<file path="src/rtl/serial_word_receiver.sv">
// Serial word receiver: synchronizes cs_n/sclk/sdi into clk and deserializes
// MSB-first words, pulsing data_valid on completion and frame_error on short frames.
module serial_word_receiver #(
  parameter int unsigned width       = 8,
  parameter int unsigned sync_stages = 2
) (
  input  logic             clk,
  input  logic             reset,
  input  logic             cs_n,
  input  logic             sclk,
  input  logic             sdi,
  output logic [width-1:0] parallelout,
  output logic             data_valid,
  output logic             frame_error,
  output logic             busy
);

  localparam int unsigned cnt_w = (width > 1) ? $clog2(width) : 1;
  localparam logic [cnt_w-1:0] last_bit = cnt_w'(width - 1);

  typedef enum logic {
    IDLE,
    RECV
  } state_t;

  state_t state;
  state_t next_state;

  logic [sync_stages-1:0] cs_sync;
  logic [sync_stages-1:0] sclk_sync;
  logic [sync_stages-1:0] sdi_sync;
  logic                   sclk_d;
  logic                   cs_s;
  logic                   sclk_s;
  logic                   sdi_s;
  logic                   sclk_edge;

  // Only width-1 bits are stored; the newest bit is appended combinationally.
  logic [width-2:0]       shift;
  logic [width-1:0]       shifted;
  logic [cnt_w-1:0]       bit_count;
  logic                   take_bit;
  logic                   frame_end;

  always_ff @(posedge clk or posedge reset) begin
    if (reset) begin
      cs_sync   <= '1;
      sclk_sync <= '0;
      sdi_sync  <= '0;
      sclk_d    <= 1'b0;
    end else begin
      cs_sync   <= {cs_sync[sync_stages-2:0], cs_n};
      sclk_sync <= {sclk_sync[sync_stages-2:0], sclk};
      sdi_sync  <= {sdi_sync[sync_stages-2:0], sdi};
      sclk_d    <= sclk_s;
    end
  end

  always_comb begin
    cs_s      = cs_sync[sync_stages-1];
    sclk_s    = sclk_sync[sync_stages-1];
    sdi_s     = sdi_sync[sync_stages-1];
    sclk_edge = sclk_s & ~sclk_d;
    shifted   = {shift, sdi_s};
    // Edges coinciding with a cs_s change are dropped: IDLE or frame end wins.
    take_bit  = (state == RECV) && !cs_s && sclk_edge;
    frame_end = (state == RECV) && cs_s;
  end

  always_ff @(posedge clk or posedge reset) begin
    if (reset) begin
      state <= IDLE;
    end else begin
      state <= next_state;
    end
  end

  always_comb begin
    next_state = state;
    case (state)
      IDLE:    if (!cs_s) next_state = RECV;
      RECV:    if (cs_s)  next_state = IDLE;
      default: next_state = IDLE;
    endcase
  end

  always_comb begin
    busy = (state == RECV);
  end

  always_ff @(posedge clk or posedge reset) begin
    if (reset) begin
      shift       <= '0;
      bit_count   <= '0;
      parallelout <= '0;
      data_valid  <= 1'b0;
      frame_error <= 1'b0;
    end else begin
      data_valid  <= 1'b0;
      frame_error <= 1'b0;
      if (frame_end) begin
        if (bit_count != '0) frame_error <= 1'b1;
        bit_count <= '0;
      end else if (take_bit) begin
        shift <= shifted[width-2:0];
        if (bit_count == last_bit) begin
          parallelout <= shifted;
          data_valid  <= 1'b1;
          bit_count   <= '0;
        end else begin
          bit_count <= bit_count + 1'b1;
        end
      end
    end
  end

endmodule

</file>
<file path="config.mk">
export PLATFORM = asap7
export DESIGN_NAME = serial_word_receiver
export DESIGN_NICKNAME = d
export VERILOG_FILES = /design/src/rtl/serial_word_receiver.sv
export SDC_FILE = /design/constraint.sdc
export NUM_CORES = 1
export LEC_CHECK = 0
export BUFFER_PORTS_ARGS = -buffer_cell BUFx2_ASAP7_75t_R
export CORE_ASPECT_RATIO = 0.9
export CORE_MARGIN = 0.5
export CORE_UTILIZATION = 50
export CORNER = TC
export CTS_BUF_LIST = BUFx8_ASAP7_75t_R
export CTS_CLUSTER_DIAMETER = 40
export DETAILED_ROUTE_END_ITERATION = 12
export GPL_TIMING_DRIVEN = 1
export PLACE_DENSITY = 0.72
export SLEW_MARGIN = 20
export SYNTH_ARGS = -nofsm -noshare
export SYNTH_HDL_FRONTEND = slang
export SYNTH_SLANG_ARGS = --single-unit
</file>
<file path="constraint.sdc">
# times in ps, capacitances in fF
create_clock -name clk -period 260 [get_ports clk]
set_clock_uncertainty 20 [all_clocks]
set_input_delay 52 -clock clk [delete_from_list [all_inputs] [get_ports clk]]
set_output_delay 52 -clock clk [all_outputs]
set_load 5 [all_outputs]
</file>
==> results.toml, run 1 <==
[route]
first_pass_iters = 4
vias_per_cell = 5.62
routedWlPerCell_um = 1.29
via_count = 1107
routed_wirelength_um = 254
drc_errors = 0
ant_nets = 0
drt_iter0_markers = 22

[sta]
finalSetupViolCount = 0
timing.final.ws_setup_ps = 18.3
rsz0062_at_grt = "no"
worst_slew_pin_slew_ps = 132
finalHoldViolations = 0
fmax_mhz = 4140
fin_crit_sh_pct = 93.0
maxSlewViolCount = 0
relSlewSlack_pct = 58.8
hold-worst-slack_ps = 2.09
min_period_ps = 242
setup_tns_ps = 0

[power_and_ir_drop]
p_int_uw = 166
combPwrFrac_pct = 16.4
irDropWorstVdd_mv = 3.38
power.share.sequential_pct = 49.9
p_sw_uw = 71.0
power_density_nw_per_um2 = 10900
p_clk_share_pct = 33.6
p_leak_uw = 0.0141
netSwitchingFraction_pct = 29.9

[grt]
grt_start_max_net_pins = 18
grt_pass1_wl_um = 449
globalRouteTotalUtil_pct = 7.72
grt_pass1_vias = 1037
grt_overflow = 0

[yosys]
synthFlopType = "DFFASRHQNx1"
syn_inst = 110
yosysUniqueCellTypes = 21
ys_seq_elements = 28
netlist.area_leader.share_pct = 59.9
syn_area_per_cell_um2 = 0.161
synthTopCellsByCount = "28 x DFFASRHQNx1, 28 x INVx1, 16 x OA21x2"
yosys_warnings = 1
synth_area_um2 = 17.7
synthArstFlopShare_pct = 100
synthTopCellsByArea = "DFFASRHQNx1 60%, OA21x2 9.2%, INVx1 6.9%, AOI21x1 4.6%, OR4x1 4.6%"
seq_area_frac_synth_pct = 59.9
synth_top_area_cell = "DFFASRHQNx1"

[setup_path]
cp.required_ps = 270
max_stage_delay_ps = 79
cp-start-kind = "flop"
cp_slowest_cell = "DFFASRHQNx1"
end_kind = "flop"
crit_family = "simple AND/OR/NAND/NOR gates"
crit_chain = "NOR2x1 -> AND5x1 -> OA21x2"
path_max_fanout = 9
cp_num_buf_inv = 0
arrival_ps = 251
worstSetupPathType = "flop to flop"

[finish]
layout.cells.non_filler = 197
seqCellArea_um2 = 10.6
n_antenna_cell = 0
fin_util_pct = 64.6
multiInputGateArea_um2 = 5.22
drive_above_1_share_pct = 29.9
layout.nets = 163
fillers = 185
synthToLayoutAreaGrowth_pct = 22.1

[clock_network]
cts_buffers = 3
cts-root-buf = "BUFx8"
path_clk_slew_ps = 18
clock_latency_ps = 46
cts_tree = "done"
clkSinkCount = 28
h-tree-depth = 1
cts_buffer_depth = 2

[floorplanning]
die_h_um = 6.65
coreArea_um2 = 33.5
fp-row-count = 20
ios = 16
initial_core_util_pct = 52.9
fp.dieArea_um2 = 48.4
die_w_um = 7.28

[placement]
io_buffers = 15
dpl.hpwl_um = 190
gp_congestion = 0.477
place_ws_ps = 19.8
dp_cells = 190

[min_path]
hp-class = "primary input to flop"

[outcome]
outcome = "finished clean"

[run]
cap_violations = 0
power by group through the flow:
stage | Combinational, uW | Sequential [uW] | Clock (uW)
after global placement | 37.6 | 121 | 0
after detailed placement | 38.0 | 121 | 0
after CTS | 38.8 | 118 | 81.6
after floorplan | 34.9 | 120 | 0
after global routing | 41.4 | 119 | 85.2
final | 38.9 | 118 | 79.8
per-layer routing:
layer / global-route usage (%) / wire, um / vias up
M6: 0 / 0 / 0
M5: 2.59 / 6 / 0
M2: 17.8 / 92 / 603
M1: - / - / 421
M4: 2.32 / 25 / 8
M7: 0 / 0 / -
M3: 15.6 / 130 / 75
kinds of logic after synthesis:
kind of cell	synth area share, %
buffers and inverters	10.4
AND/OR/NAND/NOR	13.5
flip-flops	59.9
other	0.247
AO/OA/AOI/OAI	16.0
path summary, 6_finish.rpt:
kind | start | endpoint | slack (ps) | cells after the start
min in group asynchronous | reset | sclk_sync[0] | 12 | 2
max | bit_count[0] | parallelout[3] | 18 | 3
max in group asynchronous | reset | shift[5] | 133 | 3
min reg2reg | sclk_sync[0] | sclk_sync[1] | 27 | 1
min | sclk | sclk_sync[0] | 2 | 2
max reg2reg | bit_count[0] | parallelout[3] | 18 | 3
final cells by class:
cell class / count / area share [%]
Clock inverter: 1 / 0.337
Tie cell: 28 / 5.66
Clock buffer: 3 / 2.42
Sequential cell: 28 / 49.0
Timing Repair Buffer: 20 / 7.41
Multi-Input combinational cell: 49 / 24.1
Tap cell: 40 / 5.39
Inverter: 28 / 5.66
sequential cells by signal, summed over array words and instances (netlist names):
name,cells
cs_sync,2
bit_count,3
sclk_d,1
sclk_sync,2
parallelout,8
frame_error,1
busy,1
data_valid,1
shift,7
sdi_sync,2
through the flow:
stage | total power, uW | cell area, um^2
after detailed placement | 159 | 20.8
after floorplan | 155 | 18.9
after CTS | 239 | 21.7
after global placement | 158 | 20.8
after global routing | 246 | 21.7
final | 237 | 21.7
placed cells by master (no fill, tap or decap), drive strengths merged:
master	netlist	final
INV	28	29
DFFASRHQN	28	28
TIEHI	1	28
BUF	4	23
OA21	16	16
OR4	8	8
AOI21	7	7
NOR2	4	4
AND5	3	3
OR2	3	3
AO221	2	2
NAND2	1	1
OR3	1	1
AND4	1	1
AO21	1	1
AND2	1	1
AND3	1	1
what timing repair did:
item                      in CTS  in global routing
setup buffers                  0                  0
gates resized for setup        0                  0
hold buffers                   3                  0
hold endpoints to repair       3                  0
Power figures use the tool's default switching activity.
==> run 2: changes to the inputs <==
--- a/config.mk
+++ b/config.mk
@@ -5,7 +5,7 @@
 export SDC_FILE = /design/constraint.sdc
 export NUM_CORES = 1
 export LEC_CHECK = 0
-export BUFFER_PORTS_ARGS = -buffer_cell BUFx2_ASAP7_75t_R
+export ABC_AREA = 1
 export CORE_ASPECT_RATIO = 0.9
 export CORE_MARGIN = 0.5
 export CORE_UTILIZATION = 50
@@ -13,8 +13,9 @@
 export CTS_BUF_LIST = BUFx8_ASAP7_75t_R
 export CTS_CLUSTER_DIAMETER = 40
 export DETAILED_ROUTE_END_ITERATION = 12
+export DONT_BUFFER_PORTS = 1
 export GPL_TIMING_DRIVEN = 1
-export PLACE_DENSITY = 0.72
+export PLACE_DENSITY = 0.68
 export SLEW_MARGIN = 20
 export SYNTH_ARGS = -nofsm -noshare
 export SYNTH_HDL_FRONTEND = slang
==> constraint.sdc (replaced) <==
# times in ps, capacitances in fF
create_clock -name clk -period 260 [get_ports clk]
set_clock_uncertainty 20 [all_clocks]
set_input_delay 26 -clock clk [delete_from_list [all_inputs] [get_ports clk]]
set_output_delay 26 -clock clk [all_outputs]
set_load 5 [all_outputs]
==> results.toml, run 2 <==
[clock_network]
cts_buffers = 3
clock_latency_ps = 46
clkSinkCount = 28
path_clk_slew_ps = 18
h-tree-depth = 1
cts_buffer_depth = 2
cts_tree = "done"
cts-root-buf = "BUFx8"
cts_resized = 0

[route]
vias_per_cell = 5.11
wl_m3_um = 125
ant_nets = 0
drc_errors = 0
via_count = 1093
wl_m2_um = 105
wl_m4_um = 18
routed_wirelength_um = 254
drt_iter0_markers = 17
routedWlPerCell_um = 1.19
first_pass_iters = 3

[setup_path]
crit_family = "simple AND/OR/NAND/NOR gates"
end_kind = "flop"
cp_slowest_cell = "DFFASRHQNx1"
crit_chain = "NOR2x2 -> NAND2x2 -> BUFx6f -> NOR3x1 -> NOR2x2"
arrival_ps = 246
crit_top_cell = "NOR2x2"
cp_num_buf_inv = 1
worstSetupPathType = "flop to flop"
cp-start-kind = "flop"
max_stage_delay_ps = 73
path_max_fanout = 12
cp.required_ps = 268

[placement]
gp_congestion = 0.476
dpl.hpwl_um = 188
io_buffers = 0

[outcome]
outcome = "finished clean"

[sta]
fmax_mhz = 4200
worst_slew_pin_slew_ps = 62.4
setup_tns_ps = 0
min_period_ps = 238
finalHoldViolations = 0
finalSetupViolCount = 0
fin_crit_sh_pct = 91.5
relSlewSlack_pct = 80.5
rsz0062_at_grt = "no"
maxSlewViolCount = 0

[yosys]
yosysUniqueCellTypes = 14
synth_area_um2 = 19.8
syn_area_per_cell_um2 = 0.163
netlist.area_leader.share_pct = 53.5
yosys_warnings = 1
synth_top_area_cell = "DFFASRHQNx1"
seq_area_frac_synth_pct = 53.5
synthTopCellsByCount = "29 x INVx1, 28 x DFFASRHQNx1, 13 x NAND2x1"
synthArstFlopShare_pct = 100
synthTopCellsByArea = "DFFASRHQNx1 54%, NOR2x2 6.6%, NOR3x1 6.5%, OAI21x1 6.5%, INVx1 6.4%"
yosysMostFrequentCell = "INVx1"
synthFlopType = "DFFASRHQNx1"
syn_inst = 122
ys_seq_elements = 28

[grt]
grt_pass1_wl_um = 463
globalRouteTotalUtil_pct = 6.75
grt_start_max_net_pins = 16
grt_pass1_vias = 1047
grt_overflow = 0

[power_and_ir_drop]
combPwrFrac_pct = 17.2
power_density_nw_per_um2 = 8920
irDropWorstVdd_mv = 3.89
power.share.sequential_pct = 47.5
p_sw_uw = 66.2
netSwitchingFraction_pct = 31.1
p_int_uw = 147
p_clk_share_pct = 35.3
p_leak_uw = 0.0149
finalPower_uw = 213

[finish]
fillers = 221
final_cell_mix = "29 x INVx1, 28 x DFFASRHQNx1, 28 x TIEHIx1"
final_common_cell = "INVx1"
layout.nets = 179
synthToLayoutAreaGrowth_pct = 20.3
drive_above_1_share_pct = 23.3
largest_registers = "parallelout x8, shift x7, bit_count x3"
largest_reg_flops = 8
top_register = "parallelout"
n_antenna_cell = 0

[run]
cap_violations = 0

[floorplanning]
coreArea_um2 = 37.4
ios = 16
die_w_um = 7.64
die_h_um = 6.97
fp.dieArea_um2 = 53.3
initial_core_util_pct = 53.1
fp-row-count = 21

[min_path]
hp-class = "primary input to flop"
[run 2: cell count changes after synthesis, sizes merged, moves of 2 or more]
| cell | previous run | this run |
|---|---|---|
| AND5 | 3 | 0 |
| AO221 | 2 | 0 |
| AOI21 | 7 | 9 |
| INV | 28 | 30 |
| NAND2 | 1 | 15 |
| NOR2 | 4 | 15 |
| NOR3 | 0 | 8 |
| OA21 | 16 | 0 |
| OAI21 | 0 | 11 |
| OR2 | 3 | 0 |
| OR4 | 8 | 0 |
[run 2: final timing paths]
path / startpoint / to / slack (ps) / cells past startpoint
worst max register to register: busy / parallelout[4] / 22 / 5
worst min-delay path: cs_n / cs_sync[0] / 11 / 4
worst max-delay path: busy / parallelout[4] / 22 / 5
max in group asynchronous: reset / parallelout[0] / 175 / 5
min in group asynchronous: reset / cs_sync[0] / 14 / 5
worst min register to register: sdi_sync[0] / sdi_sync[1] / 26 / 1
[run 2: final cells by class]
cell class / instances / area, um^2 / area share [%]
flip-flops and latches: 28 / 10.6 / 44.5
multi-input cells: 59 / 7.03 / 29.5
repair buffers: 24 / 1.91 / 8.01
inverters: 30 / 1.33 / 5.56
well taps: 42 / 1.22 / 5.13
tie cells: 28 / 1.22 / 5.13
clock buffers: 3 / 0.525 / 2.20
[run 2: cells by family (layout without fill, tap and decap cells)]
logic type	after synthesis	count (layout)	synth area share, %
DFF	28	28	53.5
and+or+nand+nor	39	39	23.7
AOI/OAI and AO/OA	20	20	11.8
other	1	28	0.221
buffers and inverters	34	57	10.8
[run 2: through the flow]
stage / hold slack (ps) / cells / utilization (%) / area (um^2) / worst slack (ps)
floorplan: -4.38 / 149 / - / 21.0 / 40.1
global placement: -4.35 / 194 / 59.1 / 22.1 / 23.9
detailed placement: -4.34 / 194 / 59.1 / 22.1 / 20.6
CTS: 10.2 / 214 / 63.9 / 23.9 / 21.3
global route: 9.95 / 214 / 63.9 / 23.9 / 14.7
finish: 10.8 / 214 / 63.9 / 23.9 / 22.1
[run 2: worst register-to-register path: cells and delay by family (launching register included)]
kind	cells	stage delay, ps
buffers and inverters	1	34
flip-flops	1	73
AND/OR/NAND/NOR	4	94
[run 2: timing repair]
item / CTS / global route
endpoints found under the hold margin: 16 / 0
setup endpoints to repair: 0 / 0
hold buffers: 17 / 0
setup buffers: 0 / 0
[run 2: per-layer routing]
metal | GRT usage (%) | part of all wire (%) | vias to the layer above
M1 | - | - | 431
M2 | 16.4 | 41 | 613
M3 | 13.5 | 49 | 39
M4 | 2.06 | 7.1 | 10
M5 | 1.48 | 2.0 | 0
M6 | 0 | 0 | 0
M7 | 0 | 0 | -
[run 2: power by group through the flow]
stage | Clock (uW) | Combinational [uW] | Sequential (uW)
4_1_cts | 77.1 | 36.6 | 101
2_1_floorplan | 0 | 28.2 | 103
3_3_place_gp | 0 | 32.1 | 103
5_1_grt | 80.0 | 39.0 | 101
6_report | 75.2 | 36.6 | 101
3_5_place_dp | 0 | 32.3 | 103
==> run 3: changes to the inputs <==
==> constraint.sdc (replaced) <==
# times in ps, capacitances in fF
create_clock -name clk -period 220 [get_ports clk]
set_clock_uncertainty 20 [all_clocks]
set_input_delay 22 -clock clk [delete_from_list [all_inputs] [get_ports clk]]
set_output_delay 22 -clock clk [all_outputs]
set_load 5 [all_outputs]
==> results.toml, run 3 (synthesis results as in run 2) <==
[outcome]
outcome = "finished clean"

[sta]
hold-worst-slack_ps = 7.41
rsz0062_at_grt = "no"
setup_tns_ps = 0
maxSlewViolCount = 0
min_period_ps = 214
worst_slew_pin_slew_ps = 60.6
relSlewSlack_pct = 81.1
fmax_mhz = 4680
finalHoldViolations = 0
fin_crit_sh_pct = 97.1
finalSetupViolCount = 0

[grt]
globalRouteTotalUtil_pct = 7.03
grt_pass1_vias = 1097
grt_start_max_net_pins = 16
grt_overflow = 0
grt_pass1_wl_um = 470

[route]
vias_per_cell = 4.85
first_pass_iters = 2
ant_nets = 0
routed_wirelength_um = 268
routedWlPerCell_um = 1.18
drc_errors = 0
drt_iter0_markers = 19
via_count = 1100

[clock_network]
path_clk_slew_ps = 18
clkSinkCount = 28
clock_latency_ps = 46
h-tree-depth = 1
cts_buffers = 3
cts-root-buf = "BUFx8"
cts_tree = "done"
cts_buffer_depth = 2

[min_path]
hp-class = "primary input to flop"
min_path_cells = 4

[floorplanning]
ios = 16
fp-row-count = 21
die_w_um = 7.64
initial_core_util_pct = 53.1
coreArea_um2 = 37.4
fp.dieArea_um2 = 53.3
die_h_um = 6.97

[setup_path]
arrival_ps = 223
r2r_setup_slack_ps = 6
r2r-start = "sclk_d"
worstSetupPathType = "flop to flop"
path_max_fanout = 6
crit_start = "sclk_d"
end_kind = "flop"
cp-start-kind = "flop"
cp.required_ps = 229
worstRegToRegCells = 5
endpoint = "parallelout[0]"
r2r-end = "parallelout[0]"

[power_and_ir_drop]
irDropWorstVdd_mv = 3.66
finalPower_uw = 255
p_leak_uw = 0.0178
combPwrFrac_pct = 18.0
p_sw_uw = 79.5
power.share.sequential_pct = 46.8
power_density_nw_per_um2 = 10100
netSwitchingFraction_pct = 31.2
p_int_uw = 175
p_clk_share_pct = 35.2

[placement]
dpl.hpwl_um = 208
gp_congestion = 0.477
io_buffers = 0

[finish]
layout.nets = 192
drive_above_1_share_pct = 28.6
final_common_cell = "INVx1"
n_antenna_cell = 0
seqCellArea_um2 = 10.6
top_register = "parallelout"
fillers = 208
final_cell_mix = "29 x INVx1, 28 x DFFASRHQNx1, 28 x TIEHIx1"
synthToLayoutAreaGrowth_pct = 26.9
largest_registers = "parallelout x8, shift x7, bit_count x3"
multiInputGateArea_um2 = 7.03
largest_reg_flops = 8

[run]
cap_violations = 0
run 3: metal layers:
layer	routed length (um)	track usage [%]	share of wire, %
M7	0	0	0
M6	0	0	0
M5	7	2.39	2.6
M4	16	2.30	6.0
M3	147	14.4	55
M2	96	15.7	36
run 3: metrics by stage:
stage	instances	instance area (um^2)	worst slack [ps]	utilization, %
after floorplan	149	21.0	0.134	-
after global placement	206	23.3	8.07	62.4
after detailed placement	206	23.3	4.21	62.4
after CTS	226	25.1	4.31	67.1
after global routing	227	25.2	0.225	67.4
final	227	25.2	6.37	67.4
run 3: cell type report:
type                            instances  area share (%)
Clock buffer                            3            2.09
Tie cell                               28            4.87
Sequential cell                        28            42.2
Timing Repair Buffer                   37            12.8
Tap cell                               42            4.87
Inverter                               30            5.27
Multi-Input combinational cell         59            27.9
run 3: how the worst min path moves through the flow:
stage                   endpoint  startpoint
finish              sclk_sync[0]        sclk
global route         sdi_sync[0]         sdi
CTS                  sdi_sync[0]         sdi
detailed placement    cs_sync[0]        cs_n
global placement      cs_sync[0]        cs_n
floorplan             cs_sync[0]        cs_n
run 3: worst max-delay path, cell delays in order (launching register included):
cell,delay (ps)
DFFASRHQNx1,66
AND2x4,29
NAND2x2,21
BUFx3,30
NOR3x1,18
NOR2x2,11
run 3: repair_timing:
action | in CTS | in global routing
setup buffers | 0 | 1
endpoints found under the hold margin | 16 | 0
hold buffers | 17 | 0
gates resized for setup | 0 | 0
setup endpoints to repair | 0 | 8
run 3: power by group through the flow:
stage	clock network (uW)	logic, uW	registers (uW)
finish	89.6	46.0	119
global route	95.5	48.7	120
CTS	91.5	45.5	119
detailed placement	0	40.4	122
global placement	0	39.8	122
floorplan	0	33.3	122
